## config.mk

```make
export PLATFORM = asap7
export DESIGN_NAME = winograd_pe_seq_flat
export DESIGN_NICKNAME = d
export VERILOG_FILES = /design/src/rtl/winograd_pe_seq_if.sv /design/src/rtl/winograd_pe_seq.sv /design/src/flat_wrapper.sv
export SDC_FILE = /design/constraint.sdc
export NUM_CORES = 1
export LEC_CHECK = 0
export ABC_CLOCK_PERIOD_IN_PS = 1340
export BUFFER_PORTS_ARGS = -buffer_cell BUFx2_ASAP7_75t_R
export CAP_MARGIN = 0
export CORE_MARGIN = 1
export CORE_UTILIZATION = 45
export CORNER = WC
export CTS_BUF_LIST = BUFx4_ASAP7_75t_R BUFx8_ASAP7_75t_R
export DETAILED_ROUTE_END_ITERATION = 10
export PLACE_DENSITY = 0.75
export SLEW_MARGIN = 30
export SYNTH_ARGS = -nofsm -noshare
export SYNTH_HDL_FRONTEND = slang
export SYNTH_SLANG_ARGS = --single-unit
```

## constraint.sdc

```tcl
# times in ps, capacitances in fF
create_clock -name clk -period 1340 [get_ports clk]
set_input_delay 67 -clock clk [delete_from_list [all_inputs] [get_ports clk]]
set_output_delay 67 -clock clk [all_outputs]
set_load 2 [all_outputs]
```

## src/rtl/winograd_pe_seq_if.sv

```systemverilog
// Feature-handshake and PE-control bundle between the issue sequencer and the
// Winograd PE core. The sequencer owns the master side.
interface winograd_pe_seq_if;
   logic feat_valid;
   logic feat_ready;
   logic pe_out_valid;
   logic in_valid;
   logic tofifo;
   logic fromfifo;
   logic bias_valid;
   logic poolop;

   modport master (
      input  feat_valid, pe_out_valid,
      output feat_ready, in_valid, tofifo, fromfifo, bias_valid, poolop
   );

   modport slave (
      output feat_valid, pe_out_valid,
      input  feat_ready, in_valid, tofifo, fromfifo, bias_valid, poolop
   );
endinterface

```

## src/rtl/winograd_pe_seq.sv

```systemverilog
// Group-major issue sequencer for the Winograd PE core: bias load, per-group tile
// issue with inter-data FIFO tagging, inter-group gap, result drain.
// Optional stall counter enabled by defining SEQ_PERF_CNT_EN.
module winograd_pe_seq #(
   parameter int unsigned TILE_BIT   = 11,
   parameter int unsigned GROUP_BIT  = 8,
   parameter int unsigned FIFO_DEPTH = 1024,
   parameter int unsigned GROUP_GAP  = 8
) (
   input  logic                 clk,
   input  logic                 rst,
   input  logic                 start,
   input  logic [TILE_BIT-1:0]  cfg_num_tiles,
   input  logic [GROUP_BIT-1:0] cfg_num_groups,
   input  logic                 cfg_poolop,
   winograd_pe_seq_if.master    bus,
   output logic                 busy,
   output logic                 done,
   output logic                 err,
   output logic [31:0]          stall_cnt
);

   localparam int RW = TILE_BIT + GROUP_BIT;
   localparam int GW = $clog2(GROUP_GAP) + 1;

   typedef enum logic [2:0] {IDLE, BIAS, RUN, GAP, DRAIN} state_t;

   state_t               state_q, state_d;
   logic [TILE_BIT-1:0]  num_tiles;
   logic [GROUP_BIT-1:0] num_groups;
   logic [RW-1:0]        total;
   logic [TILE_BIT-1:0]  tile_cnt;
   logic [GROUP_BIT-1:0] grp_cnt;
   logic [RW-1:0]        result_cnt;
   logic [GW-1:0]        gap_cnt;
   logic                 poolop_q;

   logic cfg_bad, accept, handshake, last_tile, last_group, gap_end, drain_done;

   assign cfg_bad    = (cfg_num_tiles == '0) || (cfg_num_groups == '0) ||
                       (32'(cfg_num_tiles) > FIFO_DEPTH);
   assign accept     = (state_q == IDLE) && start && !cfg_bad;
   assign handshake  = (state_q == RUN) && bus.feat_valid;
   assign last_tile  = (tile_cnt == num_tiles - TILE_BIT'(1));
   assign last_group = (grp_cnt == num_groups - GROUP_BIT'(1));
   assign gap_end    = (gap_cnt == GW'(GROUP_GAP - 1));
   assign drain_done = (state_q == DRAIN) && (result_cnt == total);

   always_ff @(posedge clk) begin
      if (rst) state_q <= IDLE;
      else     state_q <= state_d;
   end

   always_comb begin
      state_d = state_q;
      unique case (state_q)
         IDLE:    if (accept) state_d = BIAS;
         BIAS:    state_d = RUN;
         RUN:     if (handshake && last_tile) state_d = last_group ? DRAIN : GAP;
         GAP:     if (gap_end) state_d = RUN;
         DRAIN:   if (drain_done) state_d = IDLE;
         default: state_d = IDLE;
      endcase
   end

   // With G==1 the single group is both first and last, so both tags drop to 0.
   assign bus.feat_ready = (state_q == RUN);
   assign bus.in_valid   = bus.feat_valid & bus.feat_ready;
   assign bus.tofifo     = bus.in_valid & ~last_group;
   assign bus.fromfifo   = bus.in_valid & (grp_cnt != '0);
   assign bus.bias_valid = (state_q == BIAS);
   assign bus.poolop     = poolop_q;
   assign busy           = (state_q != IDLE);

   always_ff @(posedge clk) begin
      if (accept) begin
         num_tiles  <= cfg_num_tiles;
         num_groups <= cfg_num_groups;
         total      <= RW'(cfg_num_tiles) * RW'(cfg_num_groups);
      end
   end

   always_ff @(posedge clk) begin
      if (rst) begin
         tile_cnt   <= '0;
         grp_cnt    <= '0;
         result_cnt <= '0;
         gap_cnt    <= '0;
         poolop_q   <= 1'b0;
         done       <= 1'b0;
         err        <= 1'b0;
      end else begin
         done    <= drain_done;
         err     <= (state_q == IDLE) && start && cfg_bad;
         gap_cnt <= (state_q == GAP) ? gap_cnt + GW'(1) : '0;
         if (accept) begin
            tile_cnt   <= '0;
            grp_cnt    <= '0;
            result_cnt <= '0;
            poolop_q   <= cfg_poolop;
         end else begin
            if (handshake) begin
               tile_cnt <= last_tile ? '0 : tile_cnt + TILE_BIT'(1);
               if (last_tile && !last_group) grp_cnt <= grp_cnt + GROUP_BIT'(1);
            end
            if ((state_q != IDLE) && bus.pe_out_valid)
               result_cnt <= result_cnt + RW'(1);
         end
      end
   end

`ifdef SEQ_PERF_CNT_EN
   logic [31:0] stall_q;

   always_ff @(posedge clk) begin
      if (rst)
         stall_q <= '0;
      else if (accept)
         stall_q <= '0;
      else if ((state_q == RUN) && !bus.feat_valid && (stall_q != '1))
         stall_q <= stall_q + 32'd1;
   end

   assign stall_cnt = stall_q;
`else
   assign stall_cnt = '0;
`endif

endmodule

```

## src/flat_wrapper.sv

```systemverilog
// flat-port wrapper written by rule: the top's interface ports become plain ports
module winograd_pe_seq_flat 
#(
   parameter int unsigned TILE_BIT   = 11,
   parameter int unsigned GROUP_BIT  = 8,
   parameter int unsigned FIFO_DEPTH = 1024,
   parameter int unsigned GROUP_GAP  = 8
)
  (clk, rst, start, cfg_num_tiles, cfg_num_groups, cfg_poolop, busy, done, err, stall_cnt, bus_feat_valid, bus_pe_out_valid, bus_feat_ready, bus_in_valid, bus_tofifo, bus_fromfifo, bus_bias_valid, bus_poolop);
  winograd_pe_seq_if bus_i ();
  input  logic clk;
  input  logic rst;
  input  logic start;
  input  logic [TILE_BIT-1:0] cfg_num_tiles;
  input  logic [GROUP_BIT-1:0] cfg_num_groups;
  input  logic cfg_poolop;
  output logic busy;
  output logic done;
  output logic err;
  output logic [31:0] stall_cnt;
  input wire logic [$bits(bus_i.feat_valid)-1:0] bus_feat_valid;
  input wire logic [$bits(bus_i.pe_out_valid)-1:0] bus_pe_out_valid;
  output wire logic [$bits(bus_i.feat_ready)-1:0] bus_feat_ready;
  output wire logic [$bits(bus_i.in_valid)-1:0] bus_in_valid;
  output wire logic [$bits(bus_i.tofifo)-1:0] bus_tofifo;
  output wire logic [$bits(bus_i.fromfifo)-1:0] bus_fromfifo;
  output wire logic [$bits(bus_i.bias_valid)-1:0] bus_bias_valid;
  output wire logic [$bits(bus_i.poolop)-1:0] bus_poolop;
  assign bus_i.feat_valid = bus_feat_valid;
  assign bus_i.pe_out_valid = bus_pe_out_valid;
  assign bus_feat_ready = bus_i.feat_ready;
  assign bus_in_valid = bus_i.in_valid;
  assign bus_tofifo = bus_i.tofifo;
  assign bus_fromfifo = bus_i.fromfifo;
  assign bus_bias_valid = bus_i.bias_valid;
  assign bus_poolop = bus_i.poolop;
  winograd_pe_seq #(.TILE_BIT(TILE_BIT), .GROUP_BIT(GROUP_BIT), .FIFO_DEPTH(FIFO_DEPTH), .GROUP_GAP(GROUP_GAP)) u_core (.clk(clk), .rst(rst), .start(start), .cfg_num_tiles(cfg_num_tiles), .cfg_num_groups(cfg_num_groups), .cfg_poolop(cfg_poolop), .bus(bus_i), .busy(busy), .done(done), .err(err), .stall_cnt(stall_cnt));
endmodule
```

## asap7_excerpts/config.mk

```make
# Some lines of asap7/config.mk
# The design's config.mk overrides what is set with ?=.
export DONT_USE_CELLS          = *x1p*_ASAP7* *xp*_ASAP7*
export DONT_USE_CELLS          += SDF* ICG*
export PLACE_DENSITY ?= 0.60
export MIN_ROUTING_LAYER       ?= M2
export MIN_CLK_ROUTING_LAYER   ?= M4
export MAX_ROUTING_LAYER       ?= M7
```

## asap7_excerpts/tech.lef

```lef
# Some lines of asap7/lef/asap7_tech_1x_201209.lef
LAYER M1
  TYPE ROUTING ;
  DIRECTION VERTICAL ;
  PITCH 0.036 ;
  WIDTH 0.018 ;
END M1
LAYER M2
  TYPE ROUTING ;
  DIRECTION HORIZONTAL ;
  WIDTH 0.018 ;
  PITCH 0.045 0.036 ;
END M2
LAYER M3
  TYPE ROUTING ;
  DIRECTION VERTICAL ;
  PITCH 0.036 ;
  WIDTH 0.018 ;
END M3
LAYER M4
  TYPE ROUTING ;
  DIRECTION HORIZONTAL ;
  PITCH 0.048 ;
  WIDTH 0.024 ;
END M4
LAYER M5
  TYPE ROUTING ;
  DIRECTION VERTICAL ;
  PITCH 0.048 ;
  WIDTH 0.024 ;
END M5
LAYER M6
  TYPE ROUTING ;
  DIRECTION HORIZONTAL ;
  PITCH 0.064 ;
  WIDTH 0.032 ;
END M6
LAYER M7
  TYPE ROUTING ;
  DIRECTION VERTICAL ;
  PITCH 0.064 ;
  WIDTH 0.032 ;
  TYPE ROUTING ;
  DIRECTION VERTICAL ;
END M7
# Some lines of asap7/lef/asap7sc7p5t_28_R_1x_220121a.lef
SITE asap7sc7p5t
  CLASS CORE ;
  SIZE 0.054 BY 0.270 ;
END asap7sc7p5t
```

## asap7_excerpts/setRC.tcl

```tcl
# Some lines of asap7/setRC.tcl
# Resistance in kohm and capacitance in fF, per um of wire. Final timing uses extracted values instead.
set_layer_rc -layer M2 -resistance 4.62311E-02 -capacitance 1.84542E-01
set_layer_rc -layer M3 -resistance 3.63251E-02 -capacitance 1.53955E-01
set_layer_rc -layer M4 -resistance 2.03083E-02 -capacitance 1.89434E-01
set_layer_rc -layer M5 -resistance 1.93005E-02 -capacitance 1.71593E-01
set_layer_rc -layer M6 -resistance 1.18619E-02 -capacitance 1.76146E-01
set_layer_rc -layer M7 -resistance 1.25311E-02 -capacitance 1.47030E-01
set_wire_rc -signal -resistance 3.23151E-02 -capacitance 1.73323E-01
set_wire_rc -clock -resistance 5.13971E-02 -capacitance 1.44549E-01
```

## asap7_excerpts/cells.lib

```liberty
/* An excerpt, not the whole library; the values are those that the flow read. Cells: for some kinds
   of gate, the type with the most total area after synthesis of run 1. It also covers part of the
   worst setup path after synthesis of run 1. Delay tables are given for some arcs of that path.
   Where several tables fit an arc's edges, the slowest sets its delay; tables that set no delay on
   this path are left out. Further tables are examples, with their first few index points only.
   Units and nominal conditions, the same in each file, are given once. Other cells, attributes and
   tables are omitted. */
/* asap7/lib/NLDM/asap7sc7p5t_SEQ_RVT_SS_nldm_220123.lib */
library (asap7sc7p5t_SEQ_RVT_SS_nldm_220123) {
  delay_model : table_lookup;
  capacitive_load_unit (1,ff);
  leakage_power_unit : "1pW";
  time_unit : "1ps";
  voltage_unit : "1V";
  input_threshold_pct_fall : 50;
  input_threshold_pct_rise : 50;
  nom_temperature : 100;
  nom_voltage : 0.63;
  output_threshold_pct_fall : 50;
  output_threshold_pct_rise : 50;
  slew_lower_threshold_pct_fall : 10;
  slew_lower_threshold_pct_rise : 10;
  slew_upper_threshold_pct_fall : 90;
  slew_upper_threshold_pct_rise : 90;
  operating_conditions (PVT_0P63V_100C) {
    process : 1;
    temperature : 100;
    voltage : 0.63;
  }
  power_lut_template (passive_power_template_7x1) {
    variable_1 : input_transition_time;
  }
  cell (DFFHQNx1_ASAP7_75t_R) {
    area : 0.2916;
    leakage_power () {
      value : 3148.24;
    }
    pin (QN) {
      direction : output;
      function : "IQN";
    }
    pin (CLK) {
      direction : input;
      capacitance : 0.446638;
      internal_power () {
        when : "(!D * !QN)";
        fall_power (passive_power_template_7x1) {
          index_1 ("5, 10, 20");
          values ( \
            "0.451302, 0.449199, 0.445102" \
          );
        }
      }
    }
    pin (D) {
      direction : input;
      capacitance : 0.524726;
    }
    ff (IQN,IQNN) {
      clocked_on : "CLK";
      next_state : "!D";
    }
  }
}
/* asap7/lib/NLDM/asap7sc7p5t_SIMPLE_RVT_SS_nldm_211120.lib.gz */
library (asap7sc7p5t_SIMPLE_RVT_SS_nldm_211120) {
  lu_table_template (delay_template_7x7_x1) {
    variable_1 : input_net_transition;
    variable_2 : total_output_net_capacitance;
  }
  cell (AND2x2_ASAP7_75t_R) {
    area : 0.08748;
    leakage_power () {
      value : 2258.46;
    }
    pin (Y) {
      direction : output;
      function : "(A * B)";
    }
    pin (A) {
      direction : input;
      capacitance : 0.447496;
    }
    pin (B) {
      direction : input;
      capacitance : 0.490388;
    }
  }
  cell (AND4x1_ASAP7_75t_R) {
    area : 0.10206;
    pin (Y) {
      direction : output;
      function : "(A * B * C * D)";
      timing () {
        related_pin : "C";
        timing_sense : positive_unate;
        timing_type : combinational;
        cell_rise (delay_template_7x7_x1) {
          index_1 ("5, 10, 20, 40, 80, 160, 320");
          index_2 ("0.72, 1.44, 2.88, 5.76, 11.52, 23.04, 46.08");
          values ( \
            "42.6925, 49.1964, 60.2025, 79.7712, 117.068, 190.849, 338.085", \
            "43.8731, 50.4085, 61.403, 80.9783, 118.27, 192.053, 339.292", \
            "45.9436, 52.4657, 63.4462, 83.0144, 120.322, 194.108, 341.348", \
            "49.8562, 56.3401, 67.2773, 86.8373, 124.142, 197.926, 345.17", \
            "56.5809, 63.245, 74.4758, 94.2059, 131.554, 205.337, 352.605", \
            "67.1989, 74.1178, 85.4863, 105.533, 143.366, 217.299, 364.518", \
            "83.2477, 90.7272, 102.639, 123.149, 161.103, 235.43, 382.97" \
          );
        }
      }
    }
    pin (A) {
      direction : input;
      capacitance : 0.553061;
    }
    pin (B) {
      direction : input;
      capacitance : 0.510941;
    }
    pin (C) {
      direction : input;
      capacitance : 0.507309;
    }
    pin (D) {
      direction : input;
      capacitance : 0.526481;
    }
  }
  cell (FAx1_ASAP7_75t_R) {
    area : 0.20412;
    leakage_power () {
      value : 2874.07;
    }
    pin (CON) {
      direction : output;
      function : "(!A * !B) + (!A * !CI) + (!B * !CI)";
      timing () {
        related_pin : "A";
        timing_sense : negative_unate;
        timing_type : combinational;
        when : "(!B * CI)";
        cell_fall (delay_template_7x7_x1) {
          index_1 ("5, 10, 20, 40, 80, 160, 320");
          index_2 ("0.72, 1.44, 2.88, 5.76, 11.52, 23.04, 46.08");
          values ( \
            "20.7376, 27.1556, 39.8947, 65.2721, 115.968, 217.289, 419.798", \
            "22.4261, 28.896, 41.5901, 66.9731, 117.66, 219.007, 421.51", \
            "25.3579, 31.8265, 44.6516, 70.0618, 120.654, 221.973, 424.527", \
            "30.7407, 37.3013, 50.1019, 75.4889, 126.304, 227.472, 430.089", \
            "38.8569, 46.6109, 60.6849, 86.3169, 136.926, 238.216, 440.921", \
            "50.5899, 60.5383, 77.3179, 106.669, 158.25, 259.769, 462.559", \
            "66.3412, 79.7614, 102.174, 138.652, 198.689, 302.851, 505.568" \
          );
        }
      }
    }
    pin (SN) {
      direction : output;
      function : "(A * B * !CI) + (A * !B * CI) + (!A * B * CI) + (!A * !B * !CI)";
    }
    pin (A) {
      direction : input;
      capacitance : 1.68142;
    }
    pin (B) {
      direction : input;
      capacitance : 1.83977;
    }
    pin (CI) {
      direction : input;
      capacitance : 1.3961;
    }
  }
  cell (XNOR2x2_ASAP7_75t_R) {
    area : 0.16038;
    leakage_power () {
      value : 3279.96;
    }
    pin (Y) {
      direction : output;
      function : "(A * B) + (!A * !B)";
    }
    pin (A) {
      direction : input;
      capacitance : 0.902191;
    }
    pin (B) {
      direction : input;
      capacitance : 0.858791;
    }
  }
}
```

* Word level (Yosys, flattened, before mapping)
Cells that the tools add are included.
Word-level totals: register bits 86, latch bits 0, memory bits (writable) 0, ROM bits 0, input port bits 25, logic and storage cells 64, memories 0
Operators by class: add/sub/neg operators 6, multiply operators 1, div/mod/pow operators 0, magnitude comparators 1, equality and inequality tests 12, shift-type cells 0, mux-type cells 7, bitwise gates (word level) 5, reduce and logical (&&, ||, !) cells 21
Operators by type and width (number):
- adder 19 x 1 -> 19 bit, second input constant | 1
- == test 19 bit | 1
- multiplier 11 x 8 -> 19 bit | 1
- two-way mux 3 bit | 5
- one-hot mux 3 bit (5 select lines) | 1
- adder 11 x 1 -> 11 bit, second input constant | 1
- == test 11 bit | 1
- greater-than comparator 11 bit, second input constant | 1
- logical NOT 11 bit | 1
- two-way mux 11 bit | 1
- subtractor 11 x 1 -> 11 bit, second input constant | 1
- adder 8 x 1 -> 8 bit, second input constant | 1
- == test 8 bit | 1
- logical AND 1 bit | 8
- logical NOT 8 bit | 1
- nonzero test 8 bit | 1
- subtractor 8 x 1 -> 8 bit, second input constant | 1
- == test 3 x 2 -> 1 bit, second input constant | 2
- != test 2 x 1 -> 1 bit, second input constant | 3
- adder 4 x 1 -> 4 bit, second input constant | 1
- == test 4 x 3 -> 1 bit, second input constant | 1
- AND reduction 4 bit | 1
- OR reduction 2 bit | 2
- AND 1 bit | 3
- other kinds (9) | 12

* Depth between registers and ports, before layout
Gate-level depths: netlist of run 1.
depth in word-level cells 7, gate-level depth with buffers 23, gate-level depth less buffers 21

* Least setup slack after synthesis of run 1
No wires, ideal clock.
path kind in2reg, from input port cfg_num_tiles[1], to register u_core.total[18], library setup time 27.6 ps, arrival 1015.1 ps, data required time 1312.4 ps, path slack 297.3 ps, cell stages on the path 22, cell sequence BUFx2 -> AND4x1 -> FAx1 -> XOR2x2 -> FAx1 -> INVx1 -> FAx1 -> INVx1 -> FAx1 -> INVx1 -> FAx1 -> INVx1 -> FAx1 -> MAJx2 -> OA221x2 -> OA31x2 -> AO32x1 -> MAJx2 -> OA211x2 -> OAI21x1 -> OA211x2 -> BUFx2
Between the ends: longest elaborated chain between the ends 5, elaborated cells on any way between the ends 7
Ends and longest elaborated chain:
- start, declared | line flat_wrapper.sv:14 | input logic [TILE_BIT-1:0] cfg_num_tiles;
- branches (longest 5 deep; another with multiplier 11 x 8 -> 19 bit)
- end signal, assigned | line winograd_pe_seq.sv:79 | total <= RW'(cfg_num_tiles) * RW'(cfg_num_groups);
- end, declared | line winograd_pe_seq.sv:31 | logic [RW-1:0] total;
Several ways; the timed one is not identified. A chain may end at the register's enable or synchronous reset.

* Worst setup path in the final report of run 1
from input port cfg_num_groups[7], to register u_core.total[16]
Between the ends: longest elaborated chain between the ends 5, elaborated cells on any way between the ends 6
Ends and longest elaborated chain:
- start, declared | line flat_wrapper.sv:15 | input logic [GROUP_BIT-1:0] cfg_num_groups;
- branches (longest 5 deep; another with multiplier 11 x 8 -> 19 bit)
Several ways; the timed one is not identified.

* Use of the excerpt's cells after synthesis of run 1
Instances and area:
- DFFHQNx1 | number 86, area 25.078 µm²
- FAx1 | number 55, area 11.227 µm²
- AND2x2 | number 111, area 9.710 µm²
- XNOR2x2 | number 58, area 9.302 µm²
- AND4x1 | number 13, area 1.327 µm²
- other types (31) | number 536, area 48.216 µm²
- all cells | number 859, area 104.859 µm²

* Cell delays on the worst setup path before layout of run 1
No wires, ideal clock.
Launch: path kind in2reg, input arrival 67.0 ps
Arcs:
- BUFx2 | arc A -> Y, edges rise -> rise, input transition 0.0 ps, fanout 10, load capacitance 5.41 fF, arc delay 36.4 ps
- AND4x1 | arc C -> Y, edges rise -> rise, input transition 43.9 ps, fanout 1, load capacitance 1.84 fF, arc delay 60.1 ps
- FAx1 | arc B -> SN, edges rise -> fall, input transition 38.6 ps, fanout 2, load capacitance 1.85 fF, arc delay 101.0 ps
- XOR2x2 | arc B -> Y, edges fall -> rise, input transition 68.3 ps, fanout 1, load capacitance 1.39 fF, arc delay 66.7 ps
- FAx1 | arc CI -> SN, edges rise -> fall, input transition 21.8 ps, fanout 1, load capacitance 0.58 fF, arc delay 56.5 ps
- INVx1 | arc A -> Y, edges fall -> rise, input transition 36.9 ps, fanout 1, load capacitance 1.68 fF, arc delay 27.4 ps
- FAx1 | arc A -> CON, edges rise -> fall, input transition 33.5 ps, fanout 1, load capacitance 0.58 fF, arc delay 27.7 ps
- INVx1 | arc A -> Y, edges fall -> rise, input transition 34.6 ps, fanout 1, load capacitance 1.39 fF, arc delay 24.6 ps
- FAx1 | arc CI -> CON, edges rise -> fall, input transition 29.3 ps, fanout 1, load capacitance 0.58 fF, arc delay 26.8 ps
- INVx1 | arc A -> Y, edges fall -> rise, input transition 34.1 ps, fanout 1, load capacitance 1.39 fF, arc delay 24.4 ps
- FAx1 | arc CI -> CON, edges rise -> fall, input transition 29.2 ps, fanout 2, load capacitance 1.62 fF, arc delay 36.2 ps
- INVx1 | arc A -> Y, edges fall -> rise, input transition 51.4 ps, fanout 1, load capacitance 1.39 fF, arc delay 28.9 ps
- FAx1 | arc CI -> CON, edges rise -> fall, input transition 34.1 ps, fanout 2, load capacitance 1.89 fF, arc delay 40.2 ps
- MAJx2 | arc B -> Y, edges fall -> fall, input transition 56.7 ps, fanout 2, load capacitance 1.72 fF, arc delay 59.2 ps
- OA221x2 | arc B2 -> Y, edges fall -> fall, input transition 23.1 ps, fanout 2, load capacitance 1.76 fF, arc delay 54.8 ps
- OA31x2 | arc A1 -> Y, edges fall -> fall, input transition 24.4 ps, fanout 4, load capacitance 2.28 fF, arc delay 44.4 ps
- AO32x1 | arc B1 -> Y, edges fall -> fall, input transition 24.8 ps, fanout 3, load capacitance 1.97 fF, arc delay 56.2 ps
- MAJx2 | arc C -> Y, edges fall -> fall, input transition 31.7 ps, fanout 1, load capacitance 0.48 fF, arc delay 45.1 ps
- OA211x2 | arc A2 -> Y, edges fall -> fall, input transition 17.1 ps, fanout 1, load capacitance 0.87 fF, arc delay 49.3 ps
- OAI21x1 | arc A2 -> Y, edges fall -> rise, input transition 21.6 ps, fanout 1, load capacitance 0.36 fF, arc delay 16.9 ps
- OA211x2 | arc B -> Y, edges rise -> rise, input transition 26.1 ps, fanout 1, load capacitance 0.51 fF, arc delay 40.3 ps
- BUFx2 | arc A -> Y, edges rise -> rise, input transition 16.1 ps, fanout 1, load capacitance 0.52 fF, arc delay 25.1 ps
At the end point: arrival 1015.1 ps, data required time 1312.4 ps, path slack 297.3 ps

==> metrics.cfg, run 1 <==
[route]
drtIter0Drc=147
drt_wl_total_um=1737
viasPerCell=6.794
wire_per_inst_um=1.769
dr.pass1.iters=4
drc_errors=0
drtAntennaViolNets=0
vias=6672

[hold_path]
worstHoldPathType=in2reg
hold_depth=3

[global_route]
grt_pass1_wl_um=2934
gr-total-overflow=0
grt_use_total_pct=7.320
grt_start_max_net_pins=38
grt_pass1_vias=6354

[floorplanning]
die_y_um=17.27
die-area_um2=298.1
fp.dieW_um=17.27
rows=56
core_area_um2=230.2
pin_count=66
initial_utilization_pct=45.54

[cts]
numCtsBuffers=9
insertion_delay_ps=98
clk_pin_slew_ps=41
htreeDepth=3
clockBufferDepth=2
root_buffer=BUFx4
clkSinkCount=86
cts_tree=done
cts-resized-gates=0

[timing]
slew_violations=0
post-route-period-util_pct=73.71
finalSetupViolations=0
grt_setup_unrepaired=false
finalSetupTns_ps=0
max_slew.worst_pin.slew_ps=199.8
finalClockSkew_ps=7.409
fmax_mhz=1012
min_period_ps=987.8
max_slew_margin_pct=37.56
final-hold-violation-count=0

[synthesis]
avgSynthCellArea_um2=0.1221
synth_cells=859
synth_cell_types=36
yosysTopAreaCellShare_pct=23.92
synth_seq_cells=86
async_flop_share_pct=0
synth_seq_area_share_pct=23.92
ys_top_cells_by_area=DFFHQNx1, FAx1, AND2x2, XNOR2x2, XOR2x2
synth_area_leader_cell=DFFHQNx1
synth_ff_type=DFFHQNx1
syn_area_um2=104.9
yosysWarnings=1

[worst_setup_path]
path_max_fanout=15
crit_path_cell_trace=BUFx2 > AND2x2 > FAx1 > INVx1 > FAx1 > INVx1 > FAx1 > INVx1 > FAx1 > INVx1 > FAx1 > MAJx2 > OA221x2 > OA31x2 > AO32x1 > OA22x2 > OA22x2 > XNOR2x2 > OA21x2
cp_common_cell=FAx1
end_kind=flop
cpMaxStageDelayCell=FAx1
worstPathRequired_ps=1413
max_stage_delay_ps=137
r2r_setup_slack_ps=648
reg2regPathDepth=8
arrival_ps=1061
critPathLaunchType=primary input
crit_type=in2reg

[finish]
area_growth_syn_to_layout_pct=3.406
n_antenna_cell=0
fin_util_pct=47.09
layout-drive-gt1-share_pct=38.51
final_cell_area_um2=108.4
final_nets=945

[placement]
hpwl_um=1370
place_congestion=0.5417
placed_area_um2=106.6
portBuffers=33

[pwr]
p_int_mw=0.2145
irDropWorstVdd_mv=0.9536
p_per_area_nw_per_um2=3162
switching_power_mw=0.1272
p_sw_share_pct=37.10
p_leak_nw=1185
combinationalPowerShare_pct=59.6
seqPwrFrac_pct=30.3
p_clk_share_pct=10.1

[job]
cap_violations=0

[outcome]
status=complete, no violations

## cells in the final DEF (no fill, tap or decap), drive strengths merged
cell type	n
OA22	5
MAJ	12
AOI22	1
OR5	7
AOI21	17
OA31	1
AND3	41
AO31	1
OA211	10
OR2	17
AND4	13
OA221	2
NOR2	36
INV	117
AOI221	1
BUF	49
AO221	2
NAND2	41
AND2	111
OAI21	17
XNOR2	58
AOI211	2
NOR3	3
AO32	4
FA	55
AO21	27
AND5	5
XOR2	40
TIELO	32
OR3	24
OA21	22
OR4	10
NAND3	1
DFFHQN	86
## stage by stage
step           hold WS [ps]  setup WS [ps]  power (mW)  instances
6_report              15.34          352.2      0.3429        982
4_1_cts               12.65          354.5      0.3419        979
3_3_place_gp          80.57          266.4      0.3074        962
2_1_floorplan         58.32          297.3      0.2939        890
3_5_place_dp          81.98          249.3      0.3094        962
5_1_grt               11.39          316.8      0.3569        982
## cells by family after synthesis
logic type	count (synthesis)	share of synthesized area [%]
adders and majority gates	67	12.21
xor gates and xnor gates	98	14.99
buffers and inverters	186	9.872
DFF	86	23.92
other	1	0.04171
AOI/OAI and AO/OA	112	12.25
and+or+nand+nor	309	26.72
## layout make-up
class	count	area [um2]
clock buffer	10	1.021
clock inverter	6	0.5686
fill	1195	121.8
inverter	111	4.855
multi-input combinational	586	69.39
sequential	86	25.08
tap	112	3.266
tie	32	1.400
timing repair buffer	39	2.858
## cell usage after synthesis, types with 3 or more instances
cell type / n
AO21x1: 27
DFFHQNx1: 86
NOR2x1: 36
NAND2x1: 41
AOI21x1: 17
MAJx2: 12
BUFx2: 73
OA22x2: 5
OA21x2: 22
AND5x1: 5
XOR2x2: 40
OA211x2: 10
OAI21x1: 17
OR2x2: 17
NOR3x1: 3
FAx1: 55
INVx1: 111
AO32x1: 4
AND4x1: 13
OR4x1: 10
AND3x1: 40
XNOR2x2: 58
OR5x1: 7
AND2x2: 111
OR3x1: 24
## power groups by stage
stage	Clock (mW)	Sequential, mW	Combinational (mW)
floorplan	0	0.104	0.190
global placement	0	0.107	0.201
detailed placement	0	0.107	0.203
CTS	0.0350	0.104	0.203
global route	0.0368	0.105	0.215
finish	0.0346	0.104	0.204
## sequential cells by signal, summed over array words and instances, names as in the netlist
| register | flops |
|---|---|
| u_core.bus.poolop | 1 |
| u_core.done | 1 |
| u_core.err | 1 |
| u_core.gap_cnt | 4 |
| u_core.grp_cnt | 8 |
| u_core.num_groups | 8 |
| u_core.num_tiles | 11 |
| u_core.result_cnt | 19 |
| u_core.state_q | 3 |
| u_core.tile_cnt | 11 |
| u_core.total | 19 |
## final timing paths
kind                      from               endpoint
max          cfg_num_groups[7]       u_core.total[16]
min                        rst      u_core.state_q[0]
max reg2reg  u_core.state_q[1]  u_core.result_cnt[18]
min reg2reg    u_core.total[6]        u_core.total[6]
## metal layers
metal  GRT usage (%)  up-vias  wire length, um
M1                 -     2578                -
M2             18.40     3735              734
M3             13.94      303              815
M4             1.315       56              132
M5             2.170        0               55
M6                 0        0                0
M7                 0        -                0
## critical path: cells and delay by family
family                   cells  cell delay, ps
AO/OA/AOI/OAI                6             276
adder cells (fa/ha/maj)      6             435
XOR/XNOR                     1              44
buffers and inverters        5             181
AND/OR/NAND/NOR              1              53
## what timing repair did
item / 4_1_cts / 5_1_grt
setup buffers: 0 / 0
setup endpoints to repair: 0 / 0
hold buffers: 1 / 0
endpoints found under the hold margin: 3 / 0
Power figures use the tool's default switching activity.
==> inputs of run 2 (changes only) <==
--- a/config.mk
+++ b/config.mk
@@ -5,7 +5,7 @@
 export SDC_FILE = /design/constraint.sdc
 export NUM_CORES = 1
 export LEC_CHECK = 0
-export ABC_CLOCK_PERIOD_IN_PS = 1340
+export ABC_CLOCK_PERIOD_IN_PS = 985
 export BUFFER_PORTS_ARGS = -buffer_cell BUFx2_ASAP7_75t_R
 export CAP_MARGIN = 0
 export CORE_MARGIN = 1
==> constraint.sdc (replaced) <==
# times in ps, capacitances in fF
create_clock -name clk -period 985 [get_ports clk]
set_input_delay 49.25 -clock clk [delete_from_list [all_inputs] [get_ports clk]]
set_output_delay 49.25 -clock clk [all_outputs]
set_load 2 [all_outputs]
==> run 2 against run 1 <==
  * First-iteration DRC count up 14%
  * Power up 38%
  * Sequential power up 36%
  * Combinational power up 39%
  * Sequential share of layout area down 0.91 points
  * Worst hold slack worse by 8.7 ps
  * Non-clock buffer count up 45
==> metrics.cfg, run 2 (synthesized netlist as in run 1, its figures left out) <==
[outcome]
status=complete, no violations

[pwr]
p_leak_nw=1239  ; +4.6%
p_per_area_nw_per_um2=4197  ; +33%
irDropWorstVdd_mv=1.366  ; +43%
total_power_mw=0.4736  ; +38%

[route]
dr_wl_m4_um=124  ; -6.1%
drt_wl_total_um=1670  ; -3.9%
viasPerCell=6.480  ; -4.6%
drtIter0Drc=167  ; +14%
dr.pass1.iters=4  ; unchanged
wire_per_inst_um=1.626  ; -8.1%
drtAntennaViolNets=0  ; unchanged
drc_errors=0  ; unchanged
wl_m2_um=705  ; -4.0%
route.m3.wl_um=801  ; -1.7%
highest_layer=M5
vias=6655  ; -0.25%

[worst_setup_path]
r2r_setup_slack_ps=291  ; -357 ps
end_kind=flop
critPathLaunchType=primary input
crit_path_cell_trace=BUFx2 > AND4x1 > FAx1 > XOR2x2 > FAx1 > INVx1 > FAx1 > INVx1 > FAx1 > INVx1 > FAx1 > INVx1 > FAx1 > MAJx2 > OA221x2 > OA31x2 > AO32x1 > OA22x2 > OA22x2 > XNOR2x2 > OA21x2
arrival_ps=997  ; -64 ps
path_max_fanout=7  ; -8
worstPathRequired_ps=1058  ; -356 ps
cpMaxStageDelayCell=FAx1
reg2regPathDepth=8  ; unchanged
crit_type=in2reg
max_stage_delay_ps=106  ; -31 ps
cp_common_cell=FAx1
timing.rr.start=u_core.state_q[1]
r2r_end=u_core.result_cnt[18]

[floorplanning]
fp.dieW_um=17.27  ; unchanged
rows=56  ; unchanged
pin_count=66  ; unchanged
die-area_um2=298.1  ; unchanged
core_area_um2=230.2  ; unchanged
die_y_um=17.27  ; unchanged
initial_utilization_pct=45.54  ; unchanged

[global_route]
grt_pass1_vias=6424  ; +1.1%
grt_use_total_pct=7.089  ; -0.23 points
gr-total-overflow=0  ; unchanged
grt_pass1_wl_um=2879  ; -1.9%
grt_start_max_net_pins=44  ; +16%

[cts]
insertion_delay_ps=101  ; +3 ps
htreeDepth=3  ; unchanged
clockBufferDepth=2  ; unchanged
clkSinkCount=86  ; unchanged
root_buffer=BUFx4
cts_tree=done
hold_buffers=6  ; +5
cts-resized-gates=0  ; unchanged
numCtsBuffers=9  ; unchanged
clk_pin_slew_ps=42  ; about the same
cts_setup_buffers=0  ; unchanged

[timing]
min_period_ps=924.3
fmax_mhz=1082
finalClockSkew_ps=9.725  ; +2.316 ps
final-hold-violation-count=0  ; unchanged
slew_violations=0  ; unchanged
grt_setup_unrepaired=false
post-route-period-util_pct=93.84
max_slew_margin_pct=39.63  ; +2.1 points
finalSetupViolations=0  ; unchanged
max_slew.worst_pin.slew_ps=193.2  ; -6.645 ps
finalSetupTns_ps=0  ; unchanged

[hold_path]
worstHoldPathType=in2reg
hold_depth=3  ; unchanged
min_to=u_core.err
min_from=start

[placement]
portBuffers=33  ; unchanged
placed_area_um2=109.9  ; +3.2%
place_congestion=0.5445  ; +0.52%
hpwl_um=1395  ; +1.9%
dpl.cell_count=1005  ; +4.5%

[finish]
instances_no_fill=1027  ; +4.6%
final_nets=990  ; +4.8%
final_cell_mix=INVx1, AND2x2, DFFHQNx1
reg.largest.list=u_core.result_cnt x19, u_core.total x19
n_antenna_cell=0  ; unchanged
final_common_cell=INVx1
final_cell_area_um2=112.8  ; +4.1%
layout-drive-gt1-share_pct=41.53  ; +3.0 points
area_growth_syn_to_layout_pct=7.620

[job]
cap_violations=0  ; unchanged

==> run 2: where the power goes <==
part | leakage, nW | total [mW] | switching [mW] | internal (mW)
sequential | 240 | 0.141 | 0.0222 | 0.118
combinational | 971 | 0.283 | 0.120 | 0.162
clock | 28.0 | 0.0497 | 0.0326 | 0.0171
total | 1240 | 0.474 | 0.175 | 0.298
==> run 2: stage by stage <==
step                      util [%]  setup slack, ps  hold WS, ps
after floorplan                  -           -17.88        40.57
after global placement       47.74           -24.35        81.40
after detailed placement     47.75           -40.10        81.61
after CTS                    49.01            63.69        2.962
after global routing         49.01            5.179        1.055
final                        49.01            60.68        6.651
==> run 2: critical path: cells and delay by family <==
family / cells / cell delay [ps]
adders and majority gates: 7 / 356
AOI/OAI and AO/OA: 6 / 272
buffers and inverters: 5 / 143
xor gates and xnor gates: 2 / 117
and+or+nand+nor: 1 / 57
==> run 2: layer usage <==
layer | track usage, % | up-vias
M1 | - | 2667
M2 | 17.32 | 3677
M3 | 13.91 | 269
M4 | 1.641 | 42
M5 | 1.738 | 0
M6 | 0 | 0
M7 | 0 | -
==> run 2: cell type report <==
type,instances,area [um2]
fill,1172,117.4
multi-input combinational,586,69.56
sequential,86,25.08
timing repair buffer,84,6.211
inverter,111,4.855
tap,112,3.266
clock inverter,7,1.560
tie,32,1.400
clock buffer,9,0.9185
==> run 2: worst max-delay path by stage <==
stage                                 start  depth (start not counted)                to
final                      cfg_num_tiles[1]                         21  u_core.total[16]
after global routing      cfg_num_groups[7]                         19  u_core.total[18]
after CTS                 cfg_num_groups[7]                         19  u_core.total[16]
after detailed placement  cfg_num_groups[7]                         19  u_core.total[18]
after global placement    cfg_num_groups[7]                         19  u_core.total[16]
after floorplan            cfg_num_tiles[0]                         22  u_core.total[18]
==> inputs of run 3 (changes only) <==
--- a/config.mk
+++ b/config.mk
@@ -5,7 +5,7 @@
 export SDC_FILE = /design/constraint.sdc
 export NUM_CORES = 1
 export LEC_CHECK = 0
-export ABC_CLOCK_PERIOD_IN_PS = 985
+export ABC_CLOCK_PERIOD_IN_PS = 1085
 export BUFFER_PORTS_ARGS = -buffer_cell BUFx2_ASAP7_75t_R
 export CAP_MARGIN = 0
 export CORE_MARGIN = 1
==> constraint.sdc (replaced) <==
# times in ps, capacitances in fF
create_clock -name clk -period 1085 [get_ports clk]
set_input_delay 54.25 -clock clk [delete_from_list [all_inputs] [get_ports clk]]
set_output_delay 54.25 -clock clk [all_outputs]
set_load 2 [all_outputs]
==> run 3 against run 2 <==
  * Combinational power down 11%
  * Non-clock buffer count down 21
  * Via count down 0.45%
  * Critical path depth up 1
  * Routed wire length up 4.3%
  * Global-route usage up 0.17 points
  * Cell count down 2.0%
  * Largest cell class unchanged
  * Largest power group unchanged
==> metrics.cfg, run 3 (synthesized netlist as in run 1, its figures left out) <==
[floorplanning]
die-area_um2=298.1  ; unchanged
initial_utilization_pct=45.54  ; unchanged
die_y_um=17.27  ; unchanged
fp.dieW_um=17.27  ; unchanged
pin_count=66  ; unchanged
rows=56  ; unchanged
core_area_um2=230.2  ; unchanged

[finish]
fin_util_pct=48.27  ; -0.74 points
final-seq-area_um2=25.08  ; unchanged
nFillCells=1169  ; -0.26%
area_growth_syn_to_layout_pct=5.993
final_nets=969  ; -2.1%
final_cell_mix=INVx1, AND2x2, DFFHQNx1
n_antenna_cell=0  ; unchanged
layout-drive-gt1-share_pct=40.16  ; -1.4 points
reg.largest.list=u_core.result_cnt x19, u_core.total x19
multi_input_comb_area_um2=69.39  ; -0.25%
instances_no_fill=1006  ; -2.0%

[pwr]
p_leak_nw=1210  ; -2.3%
total_power_mw=0.4271  ; -9.8%
p_per_area_nw_per_um2=3843  ; -8.4%
irDropWorstVdd_mv=1.128  ; -17%

[cts]
clk_pin_slew_ps=47  ; +5 ps
cts_setup_buffers=0  ; unchanged
numCtsBuffers=9  ; unchanged
clkSinkCount=86  ; unchanged
cts-resized-gates=0  ; unchanged
htreeDepth=3  ; unchanged
clockBufferDepth=2  ; unchanged
cts_tree=done
insertion_delay_ps=102  ; about the same
root_buffer=BUFx4

[route]
route.m3.wl_um=824  ; +2.9%
viasPerCell=6.585  ; +1.6%
wl_m2_um=735  ; +4.3%
drt_wl_total_um=1741  ; +4.3%
drtAntennaViolNets=0  ; unchanged
drc_errors=0  ; unchanged
dr.pass1.iters=4  ; unchanged
wire_per_inst_um=1.731  ; +6.4%
drtIter0Drc=123  ; -26%
vias=6625  ; -0.45%
dr_wl_m4_um=128  ; +3.2%

[hold_path]
worstHoldPathType=in2reg

[worst_setup_path]
arrival_ps=1061  ; +64 ps
max_stage_delay_ps=109  ; +2 ps
worstPathRequired_ps=1160  ; +102 ps
crit_type=in2reg
end_kind=flop
cp_top_family=adder cells
cpMaxStageDelayCell=FAx1
path_max_fanout=14  ; +7
cp.buffers_inverters=6  ; +1
cp_common_cell=FAx1
critPathLaunchType=primary input
crit_path_cell_trace=BUFx2 > BUFx2 > AND2x2 > FAx1 > INVx1 > FAx1 > XOR2x2 > FAx1 > INVx1 > FAx1 > INVx1 > FAx1 > INVx1 > FAx1 > MAJx2 > OA221x2 > OA31x2 > AO32x1 > OA22x2 > OA22x2 > XNOR2x2 > OA21x2

[timing]
hold_ws_ps=6.246  ; -0.4051 ps
finalSetupTns_ps=0  ; unchanged
max_slew.worst_pin.slew_ps=213.3  ; +20.09 ps
grt_setup_unrepaired=false
finalClockSkew_ps=9.295  ; -0.4293 ps
final-hold-violation-count=0  ; unchanged
slew_violations=0  ; unchanged
finalSetupViolations=0  ; unchanged
min_period_ps=986.0
post-route-period-util_pct=90.87
max_slew_margin_pct=33.36  ; -6.3 points
fmax_mhz=1014

[global_route]
grt_start_max_net_pins=40  ; -9.1%
grt_pass1_wl_um=2887  ; +0.28%
gr-total-overflow=0  ; unchanged
grt_use_total_pct=7.257  ; +0.17 points
grt_pass1_vias=6249  ; -2.7%

[placement]
portBuffers=33  ; unchanged
place_congestion=0.5490  ; +0.83%
hpwl_um=1419  ; +1.7%
dpl.cell_count=976  ; -2.9%

[outcome]
status=complete, no violations

[job]
cap_violations=0  ; unchanged

## run 3: cell count changes in the layout (fill, tap and decap cells not counted), sizes merged
| cell | change |
|---|---|
| BUF | -21 |
## run 3: stage by stage
step	area, um2	setup WS [ps]
CTS	110.7	114.3
global placement	107.6	42.34
finish	111.1	99.01
detailed placement	107.6	15.09
floorplan	106.2	55.07
global route	111.1	46.17
## run 3: power by group
group | leakage, nW | switching (mW) | internal, mW
Combinational | 942 | 0.109 | 0.143
Clock | 28.0 | 0.0300 | 0.0156
Sequential | 240 | 0.0207 | 0.107
Total | 1210 | 0.160 | 0.266
## run 3: final timing paths
path         slack [ps]                    end         startpoint  cells past startpoint
max                  99       u_core.total[16]  cfg_num_groups[2]                     22
min                   6    u_core.num_tiles[1]   cfg_num_tiles[1]                      2
max reg2reg         395  u_core.result_cnt[18]  u_core.state_q[1]                      8
min reg2reg          81        u_core.total[3]    u_core.total[3]                      1
## run 3: timing repair
item,4_1_cts,5_1_grt
hold buffers,8,6
setup endpoints to repair,0,0
hold endpoints to repair,8,6
## run 3: routing by layer
layer	vias up	global-route usage, %	part of all wire (%)
M6	0	0	0
M1	2624	-	-
M7	-	0	0
M3	281	13.73	47
M4	46	1.563	7.4
M2	3674	18.09	42
M5	0	2.183	3.0
## run 3: area by class of cell
type | count | area share, %
multi-input cells | 586 | 62.43
tie cells | 32 | 1.259
clock buffers | 9 | 0.8264
repair buffers | 63 | 4.158
well taps | 112 | 2.938
flip-flops and latches | 86 | 22.56
clock inverters | 7 | 1.456
inverters | 111 | 4.368
